$ cat src/rtl/fp_addsub_pipe.sv
// fp_addsub_pipe: three-stage IEEE 754 adder/subtractor with a valid/ready stream interface.
// Generic exponent/fraction widths (half, single, double). Round-to-nearest-even,
// subnormal support and {invalid, overflow, underflow, inexact} flags.
//
// Ports:
//   clk, rst            - clock; synchronous active-high reset
//   in_valid / in_ready - operand beat handshake (a, b, op: 0 = a+b, 1 = a-b)
//   out_valid/out_ready - result beat handshake (result, flags)
//
// Stages: S1 unpack/classify/swap/align, S2 significand add, S3 normalise/round/pack.
// The whole pipe holds while the output beat is stalled.
module fp_addsub_pipe #(
    parameter int unsigned EXP_W = 8,
    parameter int unsigned MAN_W = 23
) (
    input  logic                   clk,
    input  logic                   rst,
    input  logic                   in_valid,
    output logic                   in_ready,
    input  logic [EXP_W+MAN_W:0]   a,
    input  logic [EXP_W+MAN_W:0]   b,
    input  logic                   op,
    output logic                   out_valid,
    input  logic                   out_ready,
    output logic [EXP_W+MAN_W:0]   result,
    output logic [3:0]             flags
);

    localparam int unsigned W  = EXP_W + MAN_W + 1;
    localparam int unsigned SW = MAN_W + 4;  // hidden + fraction + guard/round/sticky
    localparam int unsigned AW = MAN_W + 5;  // adder width incl. carry
    localparam int unsigned XW = EXP_W + 1;  // internal exponent with headroom
    localparam logic [EXP_W-1:0] ColLim = EXP_W'(MAN_W + 3);

    logic stall;
    assign stall     = out_valid && !out_ready;
    assign in_ready  = !stall;

    // ---------------------------------------------------------------- S1
    logic             sa, sb;
    logic [EXP_W-1:0] ea, eb, ea_eff, eb_eff;
    logic [MAN_W-1:0] ma, mb;
    logic             a_zero, b_zero, a_inf, b_inf, a_nan, b_nan, a_snan, b_snan;
    logic             a_ge;
    logic             sl, ss;
    logic [EXP_W-1:0] el, es, diff;
    logic [MAN_W:0]   sigl, sigs;
    logic [2*SW-1:0]  wide;
    logic [SW-1:0]    small_al;
    logic             spec;
    logic [W-1:0]     spec_res, qnan;
    logic [3:0]       spec_flags;

    always_comb begin
        sa = a[W-1];
        sb = b[W-1] ^ op;
        ea = a[W-2:MAN_W];
        eb = b[W-2:MAN_W];
        ma = a[MAN_W-1:0];
        mb = b[MAN_W-1:0];

        a_zero = (ea == '0) && (ma == '0);
        b_zero = (eb == '0) && (mb == '0);
        a_inf  = (&ea) && (ma == '0);
        b_inf  = (&eb) && (mb == '0);
        a_nan  = (&ea) && (ma != '0);
        b_nan  = (&eb) && (mb != '0);
        a_snan = a_nan && !ma[MAN_W-1];
        b_snan = b_nan && !mb[MAN_W-1];

        // Subnormals behave as exponent 1 with a clear hidden bit.
        ea_eff = (ea == '0) ? EXP_W'(1) : ea;
        eb_eff = (eb == '0) ? EXP_W'(1) : eb;

        // Raw {exp, frac} ordering equals magnitude ordering.
        a_ge = {ea, ma} >= {eb, mb};
        sl   = a_ge ? sa : sb;
        ss   = a_ge ? sb : sa;
        el   = a_ge ? ea_eff : eb_eff;
        es   = a_ge ? eb_eff : ea_eff;
        sigl = a_ge ? {ea != '0, ma} : {eb != '0, mb};
        sigs = a_ge ? {eb != '0, mb} : {ea != '0, ma};
        diff = el - es;

        // Low half of the wide shift catches everything shifted past sticky.
        wide = {sigs, 3'b000, {SW{1'b0}}} >> diff;
        if (diff >= ColLim) begin
            small_al = {{(SW-1){1'b0}}, |sigs};
        end else begin
            small_al = {wide[2*SW-1:SW+1], wide[SW] | (|wide[SW-1:0])};
        end

        qnan       = {1'b0, {EXP_W{1'b1}}, 1'b1, {(MAN_W-1){1'b0}}};
        spec       = 1'b1;
        spec_res   = '0;
        spec_flags = '0;
        if (a_nan || b_nan) begin
            spec_res   = qnan;
            spec_flags = {a_snan | b_snan, 3'b000};
        end else if (a_inf && b_inf && (sa != sb)) begin
            spec_res   = qnan;
            spec_flags = 4'b1000;
        end else if (a_inf) begin
            spec_res = {sa, a[W-2:0]};
        end else if (b_inf) begin
            spec_res = {sb, b[W-2:0]};
        end else if (a_zero && b_zero) begin
            spec_res = {sa & sb, {(W-1){1'b0}}};
        end else if (a_zero) begin
            spec_res = {sb, b[W-2:0]};
        end else if (b_zero) begin
            spec_res = a;
        end else begin
            spec = 1'b0;
        end
    end

    logic             v1_q, v1_d;
    logic             s1_spec_q, s1_spec_d;
    logic [W-1:0]     s1_sres_q, s1_sres_d;
    logic [3:0]       s1_sflg_q, s1_sflg_d;
    logic             s1_sign_q, s1_sign_d;
    logic             s1_sub_q, s1_sub_d;
    logic [EXP_W-1:0] s1_exp_q, s1_exp_d;
    logic [SW-1:0]    s1_sigl_q, s1_sigl_d;
    logic [SW-1:0]    s1_sigs_q, s1_sigs_d;

    always_comb begin
        v1_d      = stall ? v1_q : in_valid;
        s1_spec_d = stall ? s1_spec_q : spec;
        s1_sres_d = stall ? s1_sres_q : spec_res;
        s1_sflg_d = stall ? s1_sflg_q : spec_flags;
        s1_sign_d = stall ? s1_sign_q : sl;
        s1_sub_d  = stall ? s1_sub_q  : (sl ^ ss);
        s1_exp_d  = stall ? s1_exp_q  : el;
        s1_sigl_d = stall ? s1_sigl_q : {sigl, 3'b000};
        s1_sigs_d = stall ? s1_sigs_q : small_al;
    end

    // ---------------------------------------------------------------- S2
    logic [AW-1:0]    sum;
    logic             v2_q, v2_d;
    logic             s2_spec_q, s2_spec_d;
    logic [W-1:0]     s2_sres_q, s2_sres_d;
    logic [3:0]       s2_sflg_q, s2_sflg_d;
    logic             s2_sign_q, s2_sign_d;
    logic [EXP_W-1:0] s2_exp_q, s2_exp_d;
    logic [AW-1:0]    s2_sum_q, s2_sum_d;

    always_comb begin
        // |L| >= |S|, so the difference never goes negative.
        sum = s1_sub_q ? ({1'b0, s1_sigl_q} - {1'b0, s1_sigs_q})
                       : ({1'b0, s1_sigl_q} + {1'b0, s1_sigs_q});
        v2_d      = stall ? v2_q      : v1_q;
        s2_spec_d = stall ? s2_spec_q : s1_spec_q;
        s2_sres_d = stall ? s2_sres_q : s1_sres_q;
        s2_sflg_d = stall ? s2_sflg_q : s1_sflg_q;
        s2_sign_d = stall ? s2_sign_q : s1_sign_q;
        s2_exp_d  = stall ? s2_exp_q  : s1_exp_q;
        s2_sum_d  = stall ? s2_sum_q  : sum;
    end

    // ---------------------------------------------------------------- S3
    logic [SW-1:0]  nm, m;
    logic [XW-1:0]  lz, lim, sh, e, e_f;
    logic           g, r, st, hidden, rnd, hid_f, inx, unf, ovf;
    logic [MAN_W+1:0] mant;
    logic [MAN_W-1:0] frac_f;
    logic [W-1:0]   res_new;
    logic [3:0]     flags_new;
    logic           v3_q, v3_d;
    logic [W-1:0]   res_q, res_d;
    logic [3:0]     flags_q, flags_d;

    always_comb begin
        nm  = s2_sum_q[SW-1:0];
        lz  = XW'(SW);
        for (int i = 0; i < int'(SW); i++) begin
            if (nm[i]) lz = XW'(int'(SW) - 1 - i);
        end
        lim = {1'b0, s2_exp_q} - XW'(1);
        sh  = (lz < lim) ? lz : lim;

        if (s2_sum_q[AW-1]) begin
            m = {s2_sum_q[AW-1:2], s2_sum_q[1] | s2_sum_q[0]};
            e = {1'b0, s2_exp_q} + XW'(1);
        end else begin
            // Shift limit keeps exponent >= 1; a clear hidden bit then means subnormal.
            m = nm << sh;
            e = {1'b0, s2_exp_q} - sh;
        end

        hidden = m[SW-1];
        g      = m[2];
        r      = m[1];
        st     = m[0];
        rnd    = g & (r | st | m[3]);
        mant   = {1'b0, m[SW-1:3]} + {{(MAN_W+1){1'b0}}, rnd};
        if (mant[MAN_W+1]) begin
            frac_f = mant[MAN_W:1];
            hid_f  = 1'b1;
            e_f    = e + XW'(1);
        end else begin
            frac_f = mant[MAN_W-1:0];
            hid_f  = mant[MAN_W];
            e_f    = e;
        end

        inx = g | r | st;
        unf = !hidden && inx;
        ovf = e_f >= {1'b0, {EXP_W{1'b1}}};

        if (ovf) begin
            res_new   = {s2_sign_q, {EXP_W{1'b1}}, {MAN_W{1'b0}}};
            flags_new = 4'b0101;
        end else begin
            // Exact cancellation rounds to +0.
            res_new   = {s2_sign_q && (s2_sum_q != '0),
                         hid_f ? e_f[EXP_W-1:0] : {EXP_W{1'b0}}, frac_f};
            flags_new = {2'b00, unf, inx};
        end
        if (s2_spec_q) begin
            res_new   = s2_sres_q;
            flags_new = s2_sflg_q;
        end

        v3_d    = stall ? v3_q : v2_q;
        res_d   = (!stall && v2_q) ? res_new   : res_q;
        flags_d = (!stall && v2_q) ? flags_new : flags_q;
    end

    assign out_valid = v3_q;
    assign result    = res_q;
    assign flags     = flags_q;

    always_ff @(posedge clk) begin
        if (rst) begin
            v1_q    <= 1'b0;
            v2_q    <= 1'b0;
            v3_q    <= 1'b0;
            res_q   <= '0;
            flags_q <= '0;
        end else begin
            v1_q    <= v1_d;
            v2_q    <= v2_d;
            v3_q    <= v3_d;
            res_q   <= res_d;
            flags_q <= flags_d;
        end
    end

    always_ff @(posedge clk) begin
        s1_spec_q <= s1_spec_d;
        s1_sres_q <= s1_sres_d;
        s1_sflg_q <= s1_sflg_d;
        s1_sign_q <= s1_sign_d;
        s1_sub_q  <= s1_sub_d;
        s1_exp_q  <= s1_exp_d;
        s1_sigl_q <= s1_sigl_d;
        s1_sigs_q <= s1_sigs_d;
        s2_spec_q <= s2_spec_d;
        s2_sres_q <= s2_sres_d;
        s2_sflg_q <= s2_sflg_d;
        s2_sign_q <= s2_sign_d;
        s2_exp_q  <= s2_exp_d;
        s2_sum_q  <= s2_sum_d;
    end

endmodule

$ cat config.mk
export PLATFORM = asap7
export DESIGN_NAME = fp_addsub_pipe
export DESIGN_NICKNAME = d
export VERILOG_FILES = /design/src/rtl/fp_addsub_pipe.sv
export SDC_FILE = /design/constraint.sdc
export NUM_CORES = 1
export LEC_CHECK = 0
export BUFFER_PORTS_ARGS = -buffer_cell BUFx2_ASAP7_75t_R
export CORE_ASPECT_RATIO = 1.1
export CORE_MARGIN = 1
export CORE_UTILIZATION = 40
export CORNER = TC
export DETAILED_ROUTE_END_ITERATION = 6
export PLACE_DENSITY = 0.68
export SYNTH_ARGS = -nofsm -noshare
export SYNTH_HDL_FRONTEND = slang
export SYNTH_SLANG_ARGS = --single-unit
$ cat constraint.sdc
# times in ps, capacitances in fF
create_clock -name clk -period 2490 [get_ports clk]
set_input_delay 747 -clock clk [delete_from_list [all_inputs] [get_ports clk]]
set_output_delay 747 -clock clk [all_outputs]
set_load 1 [all_outputs]
==> metrics.csv, run 1 <==
metric,value,unit
layout cell share with drive strength beyond 1,32.79,%
Most used DFF post-synth,DFFHQNx1,
CTS tree,done,
final RePlAce weighted congestion,0.6315,
Vias,24365,
Final Hold Viols,0,
hold path endpoint,s2_exp_q[5],
Sw Ratio,43.58,%
I/O pins,107,
CP max FO,41,
DIE AREA,839.6,sq um
CP Data Required Time,1743,ps
fin crit period,1620,ps
Power Total,588.9,uW
"Cell Area, Synth",291.0,sq um
Rows,104,
WL M4,875,um
Yosys top cell by area,DFFHQNx1,
P_int,332.0,uW
Die Y,30.29,um
post-CTS sizing,0,
diode count,0,
via/cell ratio,9.115,
H-tree levels,1,
CTS Buf Count,13,
vias in the first global route,21127,
pin count of the biggest net entering global routing,102,
clock latency on the worst-skew pair,86,ps
CP arrival,873,ps
async set-reset flop share out of synthesis,0,%
Worst R2R Path Depth,21,
# nets final,2479,
Hold Path Class,flop to flop,
Synth cell types,51,
Worst setup EP type,primary output,
P_leak,0.2485,uW
Synth Warn #,1,
Antenna Violating Nets Remaining,0,
CTS root buf,BUFx8,
Hold Startpoint,s1_exp_q[5],
launching point of the worst reg2reg path,s2_exp_q[0],
Worst Setup SP,out_ready,
Yosys reg bits,205,
TritonRoute pass-1 iters,6,
wire length per cell,2.994,um
Relative slew margins,19.81,%
Post-Syn Nets,2567,
startpoint types,primary input,
sequential cell area fraction in the yosys report,20.54,%
endpoints failing setup,0,
fin. max-slew vios,0,
Logic pwr share,61.8,%
Switch Pwr,256.6,uW
reg2reg end,result[26],
Max Fclk,617.4,MHz
Worst Clk Skew,10.90,ps
hpwl dp,6.069,mm
CORE AREA,720.3,sq um
clock network power share,13.2,%
GRT overflow,0,
sequential power share,25.0,%
post-synth top area share,20.54,%
Max-Cap Viols,0,
Synth area leaders,"DFFHQNx1, AO21x1, AND3x1",
chip width,27.72,um
synthesis-to-finish area growth,1.919,%
Crit Path Category,primary input to primary output,
post-CTS setup buffers,0,
syn_area_per_cell,0.1167,sq um
GRT Util Overall,10.93,%
unrepaired setup endpoints after global routing,no,
status,"complete, no violations",
clk slew on worst S/H paths,19,ps
Worst IR Drop VDD,0.6864,mV
Worst-Margin Slew,256.6,ps
I/O Buffers,106,
CTS Buffer Depth,3,
Hold Path Stages,1,
DRC,0,
initial DRC count,982,
gate count after technology mapping,2493,
first-pass GRT wire length,11.85,mm
starting density of the core,40.41,%
fin crit share,65.05,%
Clock Sinks,205,
cts hold-fix bufs,0,
Routed WL,8.004,mm
r2r setup slk,1350,ps
M3 Wirelength,3.952,mm
WL M2,2.768,mm
pwr/cell area,1985,nW/um^2
setup TNS,0,ps
cell type report:
type	instances	area (sq um)
Clock inverter	5	1.298
Inverter	216	9.477
Timing Repair Buffer	121	9.156
Clock buffer	17	4.564
Sequential cell	205	59.78
Fill cell	3559	423.6
Tap cell	261	7.611
Multi-Input combinational cell	1848	204.7
cell usage after synthesis, types with 14 or more instances:
cell and number:
AO22x1 45, AND2x2 145, MAJx2 36, AOI22x1 29
OR3x1 89, XNOR2x2 81, BUFx2 203, OA21x2 155
AOI21x1 53, OAI21x1 44, XOR2x2 28, OA22x2 15
OA211x2 73, AOI221x1 23, AND4x1 73, NOR2x1 53
NOR3x1 20, OR5x1 19, OR2x2 53, DFFHQNx1 205
AND3x1 184, AND5x1 14, OR4x1 55, AO21x1 215
BUFx3 14, AOI211x1 24, AO32x1 50, NAND2x1 142
INVx1 216, AO221x1 42
cells in the final DEF, fill, tap and decap left out, types with 36 or more instances in the layout:
master,count
AND3x1,184
OA211x2,73
AOI21x1,53
INVx1,215
BUFx2,107
AO22x1,45
AO221x1,42
OR4x1,55
DFFHQNx1,205
MAJx2,36
OAI21x1,44
NOR2x1,53
OR2x2,53
OA21x2,155
AO32x1,50
AND4x1,73
XNOR2x2,81
OR3x1,89
AND2x2,145
NAND2x1,142
AO21x1,215
power by group through the flow:
stage	combinational, uW	clock, uW	sequential [uW]
6_report	364	77.8	147
5_1_grt	375	81.0	149
3_3_place_gp	356	0	150
3_5_place_dp	358	0	151
4_1_cts	359	78.2	147
2_1_floorplan	335	0	133
sequential cells by signal, indices dropped and copies added (netlist names), 4 cells and up:
register and count:
s1_sres_q 32, s1_sigl_q 24, flags 4, s2_sum_q 28
s2_exp_q 8, s1_sigs_q 27, result 32, s1_exp_q 8
s2_sres_q 32
metal layers:
layer  part of all wire [%]  track usage, %  up-vias
M1                        -               -     8908
M2                       35           25.10    13238
M3                       49           22.44     1965
M4                       11           1.748      251
M5                      5.1           3.687        3
M6                    0.012               0        0
M7                        0               0        -
critical path, stage by stage:
cell and delay [ps]:
BUFx2 16, NOR2x1 17, INVx3 50, BUFx2 40
cells by family after synthesis:
group,count (synthesis),share of synthesized area (%)
AOI/OAI and AO/OA,834,34.41
xor gates and xnor gates,110,6.067
buffers and inverters,440,9.112
and+or+nand+nor,863,27.90
DFF,205,20.54
adders and majority gates,41,1.974
stage by stage:
stage | area, sq um | cells | worst slack (ps) | util (%) | hold slack [ps]
after global placement | 290.8 | 2651 | 859.1 | 40.37 | 54.60
after floorplan | 291.0 | 2493 | 865.4 | - | 50.19
final | 296.6 | 2673 | 870.2 | 41.18 | 47.34
after CTS | 296.6 | 2673 | 867.1 | 41.18 | 48.67
after global routing | 296.6 | 2673 | 865.3 | 41.18 | 48.12
after detailed placement | 290.8 | 2651 | 853.0 | 40.37 | 54.75
how the worst max path moves through the flow:
stage | to | slack, ps | cells past startpoint
2_1_floorplan | in_ready | 865 | 4
3_3_place_gp | s1_sigs_q[0] | 859 | 20
3_5_place_dp | s1_sigs_q[0] | 853 | 20
4_1_cts | in_ready | 867 | 4
5_1_grt | in_ready | 865 | 4
6_report | in_ready | 870 | 4
No activity file was read; power rests on OpenSTA's default activity.
==> inputs of run 2 (changes only) <==
ABC_AREA = 1   (was not set)
PLACE_DENSITY = 0.7   (was 0.68)
clock period = 1360 ps   (was 2490 ps; I/O delays follow)
==> metrics.csv, run 2 <==
metric,value,unit,change
CTS root buf,BUFx8,,
CTS Buffer Depth,3,,unchanged
Worst IR Drop VDD,1.727,mV,+150%
diode count,0,,unchanged
gate count after technology mapping,2874,,+15%
xor and xnor fraction of the mapped netlist area,4.712,%,-1.4 points
post-CTS sizing,0,,unchanged
Rows,108,,+3.8%
setup TNS,0,ps,unchanged
# nets final,2929,,+18%
Multi-input gate area,220.3,sq um,+7.6%
largest family of logic cells by synthesized area,compound AO/OA/AOI/OAI gates,,
clock latency on the worst-skew pair,84,ps,-2 ps
Routed WL,7.818,mm,-2.3%
CP max FO,29,,-29%
fin. max-slew vios,0,,unchanged
simple-gate portion of the synthesized area,27.20,%,-0.70 points
peak per-stage delay on the critical path,71,ps,+21 ps
post-synth top area share,19.05,%,-1.5 points
"count leader, synth",INVx1,,
pin count of the biggest net entering global routing,121,,+19%
Sw Ratio,50.22,%,+6.6 points
placed cell area,317.6,sq um,+9.2%
sequential cell area fraction in the yosys report,19.05,%,-1.5 points
final RePlAce weighted congestion,0.6359,,+0.70%
chip width,28.70,um,+3.6%
cts hold-fix bufs,0,,unchanged
Max Fclk,858.3,MHz,
Die Y,31.37,um,+3.6%
fin area,323.7,sq um,+9.1%
CTS Buf Count,14,,+1
Storage cell area,59.81,sq um,about the same
layout cell share with drive strength beyond 1,18.16,%,-15 points
Crit Path Category,primary input to flop,,
Adder-Cell Fraction of Synth Area,0.7435,%,-1.2 points
TritonRoute pass-1 iters,4,,-2
GRT Util Overall,10.09,%,-0.84 points
first-pass GRT wire length,11.73,mm,-1.1%
DP Worst Slack,119.3,ps,-733.7 ps
WL M4,878,um,+0.34%
Post-Place Cells,3110,,+17%
P_leak,0.2600,uW,+4.6%
hpwl dp,6.220,mm,+2.5%
P_int,620.3,uW,+87%
pwr/cell area,3851,nW/um^2,+94%
I/O Buffers,106,,unchanged
post-CTS setup buffers,0,,unchanged
CTS tree,done,,
fin crit share,85.67,%,
GRT overflow,0,,unchanged
Clock Sinks,205,,unchanged
"Cell Area, Synth",313.8,sq um,+7.8%
CP arrival,1230,ps,+357 ps
clock network power share,12.2,%,-1.0 points
fin crit period,1165,ps,
starting density of the core,40.34,%,-0.071 points
wire length per cell,2.495,um,-17%
Setup WS post-layout,194.9,ps,-675.4 ps
Switch Pwr,626.0,uW,+140%
DRC,0,,unchanged
clk slew on worst S/H paths,17,ps,-2 ps
Antenna Violating Nets Remaining,0,,unchanged
synthesis-to-finish area growth,3.174,%,
initial DRC count,591,,-40%
CORE AREA,777.9,sq um,+8.0%
Yosys top cell by area,DFFHQNx1,,
DIE AREA,900.6,sq um,+7.3%
Worst setup EP type,flop,,
Vias,24551,,+0.76%
Final Hold Viols,0,,unchanged
async set-reset flop share out of synthesis,0,%,unchanged
Worst Clk Skew,8.464,ps,-2.439 ps
Hold Path Class,flop to flop,,
Synth cell types,46,,-9.8%
Logic pwr share,66.1,%,+4.3 points
"Cell Count, Final, Fillers Out",3134,,+17%
unrepaired setup endpoints after global routing,no,,
Relative slew margins,22.01,%,+2.2 points
Synth area leaders,"DFFHQNx1, OAI21x1, AOI21x1",,
I/O pins,107,,unchanged
Worst-Margin Slew,249.6,ps,-7.036 ps
Yosys reg bits,205,,unchanged
Synth Warn #,1,,unchanged
commonest cells in the synthesized netlist,"INVx1, NAND2x1, OAI21x1",,
WL M2,2.945,mm,+6.4%
sequential power share,21.7,%,-3.3 points
Max-Cap Viols,0,,unchanged
via/cell ratio,7.834,,-14%
vias in the first global route,21138,,+0.052%
Most used DFF post-synth,DFFHQNx1,,
status,"complete, no violations",,
H-tree levels,1,,unchanged
compound-cell area share of the yosys netlist,37.57,%,+3.2 points
slowest stage cell on the critical path,AOI21x1,,
most frequent cells in the layout,"INVx1, NAND2x1, OAI21x1, NOR2x1, AOI21x1",,
endpoints failing setup,0,,unchanged
syn_area_per_cell,0.1092,sq um,-6.5%
Power Total,1247,uW,+110%
M3 Wirelength,3.799,mm,-3.9%
startpoint types,primary input,,
CP Data Required Time,1425,ps,-318 ps
Post-Syn Nets,2948,,+15%
# fillers,4083,,+15%
"commonest non-fill, non-tap cell in the layout",INVx1,,
==> run 2: kinds of logic (layout without fill, tap and decap cells) <==
family,Yosys count,count (layout)
DFF,205,205
AOI/OAI and AO/OA,1071,1071
adders and majority gates,15,15
and+or+nand+nor,894,894
buffers and inverters,597,586
xor gates and xnor gates,92,92
==> run 2: path summary, 6_finish.rpt <==
check	from	end	slack (ps)	cells after the start
worst max-delay path	b[26]	s1_sigs_q[0]	195	30
worst min-delay path	s1_exp_q[5]	s1_exp_q[5]	54	1
worst max register to register	s2_sum_q[7]	result[20]	209	30
worst min register to register	s1_exp_q[5]	s1_exp_q[5]	54	1
==> run 2: cell type report <==
| class | count | area share (%) |
|---|---|---|
| repair buffers | 134 | 3.216 |
| flip-flops and latches | 205 | 18.47 |
| inverters | 428 | 5.900 |
| clock buffers | 20 | 1.630 |
| clock inverters | 4 | 0.2747 |
| multi-input cells | 2072 | 68.06 |
| well taps | 271 | 2.441 |
==> run 2: stage by stage <==
stage,util [%],hold slack [ps]
global placement,40.83,54.04
global route,41.62,56.76
detailed placement,40.83,54.28
floorplan,-,49.29
finish,41.62,54.39
CTS,41.62,54.23
==> run 2: critical path: cells and delay by family <==
| family | cells | cell delay [ps] |
|---|---|---|
| simple gates | 10 | 214 |
| compound gates | 14 | 397 |
| buf+inv | 6 | 199 |
==> run 2: power by group through the flow <==
stage	Combinational [uW]	Sequential (uW)	Clock, uW
floorplan	760	247	0
global route	859	273	158
detailed placement	818	276	0
finish	823	271	152
global placement	814	276	0
CTS	819	270	153
==> run 2: routing by layer <==
| layer | global-route usage (%) | share of wire [%] | vias up |
|---|---|---|---|
| M2 | 24.71 | 38 | 13355 |
| M4 | 2.417 | 11 | 153 |
| M7 | 0 | 0 | - |
| M5 | 1.639 | 2.5 | 0 |
| M1 | - | - | 9502 |
| M6 | 0 | 0 | 0 |
| M3 | 20.14 | 49 | 1541 |
==> inputs of run 3 (changes only) <==
GPL_TIMING_DRIVEN = 0   (was not set)
==> metrics.csv, run 3 (synthesized netlist as in run 2, its figures left out) <==
metric,value,unit,change
status,"complete, no violations",,
DIE AREA,900.6,sq um,unchanged
launching point of the worst reg2reg path,s2_sum_q[22],,
M3 Wirelength,4.190,mm,+10%
Hold Startpoint,s1_exp_q[7],,
hpwl dp,7.199,mm,+16%
post-CTS sizing,0,,unchanged
via/cell ratio,7.839,,about the same
pwr/cell area,3796,nW/um^2,-1.4%
I/O pins,107,,unchanged
CP max FO,10,,-66%
chip width,28.70,um,unchanged
Worst-Margin Slew,107.7,ps,-141.9 ps
GRT overflow,0,,unchanged
GRT Util Overall,11.16,%,+1.1 points
hold path endpoint,s1_exp_q[7],,
Die Y,31.37,um,unchanged
vias in the first global route,22225,,+5.1%
Relative slew margins,66.36,%,+44 points
layout cell share with drive strength beyond 1,21.73,%,+3.6 points
fin crit share,79.39,%,-6.3 points
wire length per cell,2.624,um,+5.2%
reg2reg end,result[17],,
WL M4,1.005,mm,+14%
post-CTS setup buffers,0,,unchanged
Worst IR Drop VDD,1.686,mV,-2.4%
Clock Sinks,205,,unchanged
DP Worst Slack,199.7,ps,+80.38 ps
setup TNS,0,ps,unchanged
Antenna Violating Nets Remaining,0,,unchanged
Final Hold Viols,0,,unchanged
DRC,0,,unchanged
CTS Buffer Depth,3,,unchanged
diode count,0,,unchanged
Worst R2R Path Depth,36,,+20%
CP Data Required Time,1426,ps,about the same
Vias,25642,,+4.4%
Rows,108,,unchanged
unrepaired setup endpoints after global routing,no,,
pin count of the biggest net entering global routing,25,,-79%
fin crit period,1080,ps,-85.50 ps
Power Total,1271,uW,+2.0%
Hold Path Stages,1,,unchanged
CTS Buf Count,14,,unchanged
CORE AREA,777.9,sq um,unchanged
I/O Buffers,103,,-2.8%
# nets final,3067,,+4.7%
CP arrival,1146,ps,-84 ps
Routed WL,8.584,mm,+9.8%
P_leak,0.2773,uW,+6.7%
Highest Signal Layer,M6,,
CTS root buf,BUFx8,,
startpoint types,primary input,,
endpoints failing setup,0,,unchanged
first-pass GRT wire length,12.72,mm,+8.5%
Setup WS post-layout,280.4,ps,+85.50 ps
synthesis-to-finish area growth,6.738,%,
Crit Path Category,primary input to flop,,
CTS tree,done,,
cts hold-fix bufs,0,,unchanged
Hold Path Class,flop to flop,,
WL M2,3.123,mm,+6.0%
peak per-stage delay on the critical path,50,ps,-21 ps
Max Fclk,926.2,MHz,+7.9%
r2r setup slk,336,ps,+126 ps
H-tree levels,1,,unchanged
"commonest non-fill, non-tap cell in the layout",INVx1,,
clock latency on the worst-skew pair,83,ps,about the same
clk slew on worst S/H paths,16,ps,about the same
CP most frequent cell,AOI21x1,,
Worst Clk Skew,8.332,ps,-0.1318 ps
fin. max-slew vios,0,,unchanged
Max-Cap Viols,0,,unchanged
TritonRoute pass-1 iters,4,,unchanged
starting density of the core,40.34,%,unchanged
initial DRC count,449,,-24%
final RePlAce weighted congestion,0.6468,,+1.7%
most frequent cells in the layout,"INVx1, NAND2x1, OAI21x1, NOR2x1, AOI21x1",,
Worst setup EP type,flop,,
slowest stage cell on the critical path,BUFx2,,
## run 3: changes by cell type in the layout (fill, tap and decap cells not counted), sizes merged
cell / delta
INV: +2
BUF: +136
CKINVDC: -1
## run 3: layer usage
layer | up-vias | track usage [%]
M5 | 2 | 2.137
M2 | 13953 | 26.19
M7 | - | 0
M3 | 1716 | 23.00
M4 | 192 | 2.672
M1 | 9779 | -
M6 | 0 | 0
## run 3: per-stage QoR
stage	cells	area [sq um]	hold slack [ps]	utilization (%)
4_1_cts	3271	334.9	52.88	43.06
6_report	3271	334.9	53.06	43.06
3_3_place_gp	3248	329.2	52.48	42.32
3_5_place_dp	3248	329.2	52.92	42.32
5_1_grt	3271	334.9	54.98	43.06
2_1_floorplan	2874	313.8	49.29	-
## run 3: worst max-delay path by stage
stage	start	end	slack (ps)	cells after the start
final	a[29]	s1_sigs_q[0]	280	31
after global routing	a[29]	s1_sigs_q[0]	255	31
after CTS	a[29]	s1_sigs_q[0]	289	31
after detailed placement	a[29]	s1_sigs_q[0]	200	31
after global placement	a[29]	s1_sigs_q[0]	204	31
after floorplan	a[10]	s1_sigs_q[0]	309	32
## run 3: worst max-delay path, delay by kind of cell
kind	cells	cell delay (ps)
AO/OA/AOI/OAI	14	276
buffers and inverters	6	163
AND/OR/NAND/NOR	11	290
## run 3: layout make-up
cell class | count | area (sq um)
Fill cell | 4104 | 443.0
Multi-Input combinational cell | 2072 | 220.3
Sequential cell | 205 | 59.78
Inverter | 428 | 19.04
Buffer | 169 | 14.61
Tap cell | 271 | 7.902
Timing Repair Buffer | 103 | 7.509
Clock buffer | 18 | 4.899
Clock inverter | 5 | 0.8311
## run 3: where the power goes
group	internal (uW)	switching [uW]	total, uW
clock network	78.5	68.5	147
registers	222	22.5	244
logic	333	546	880
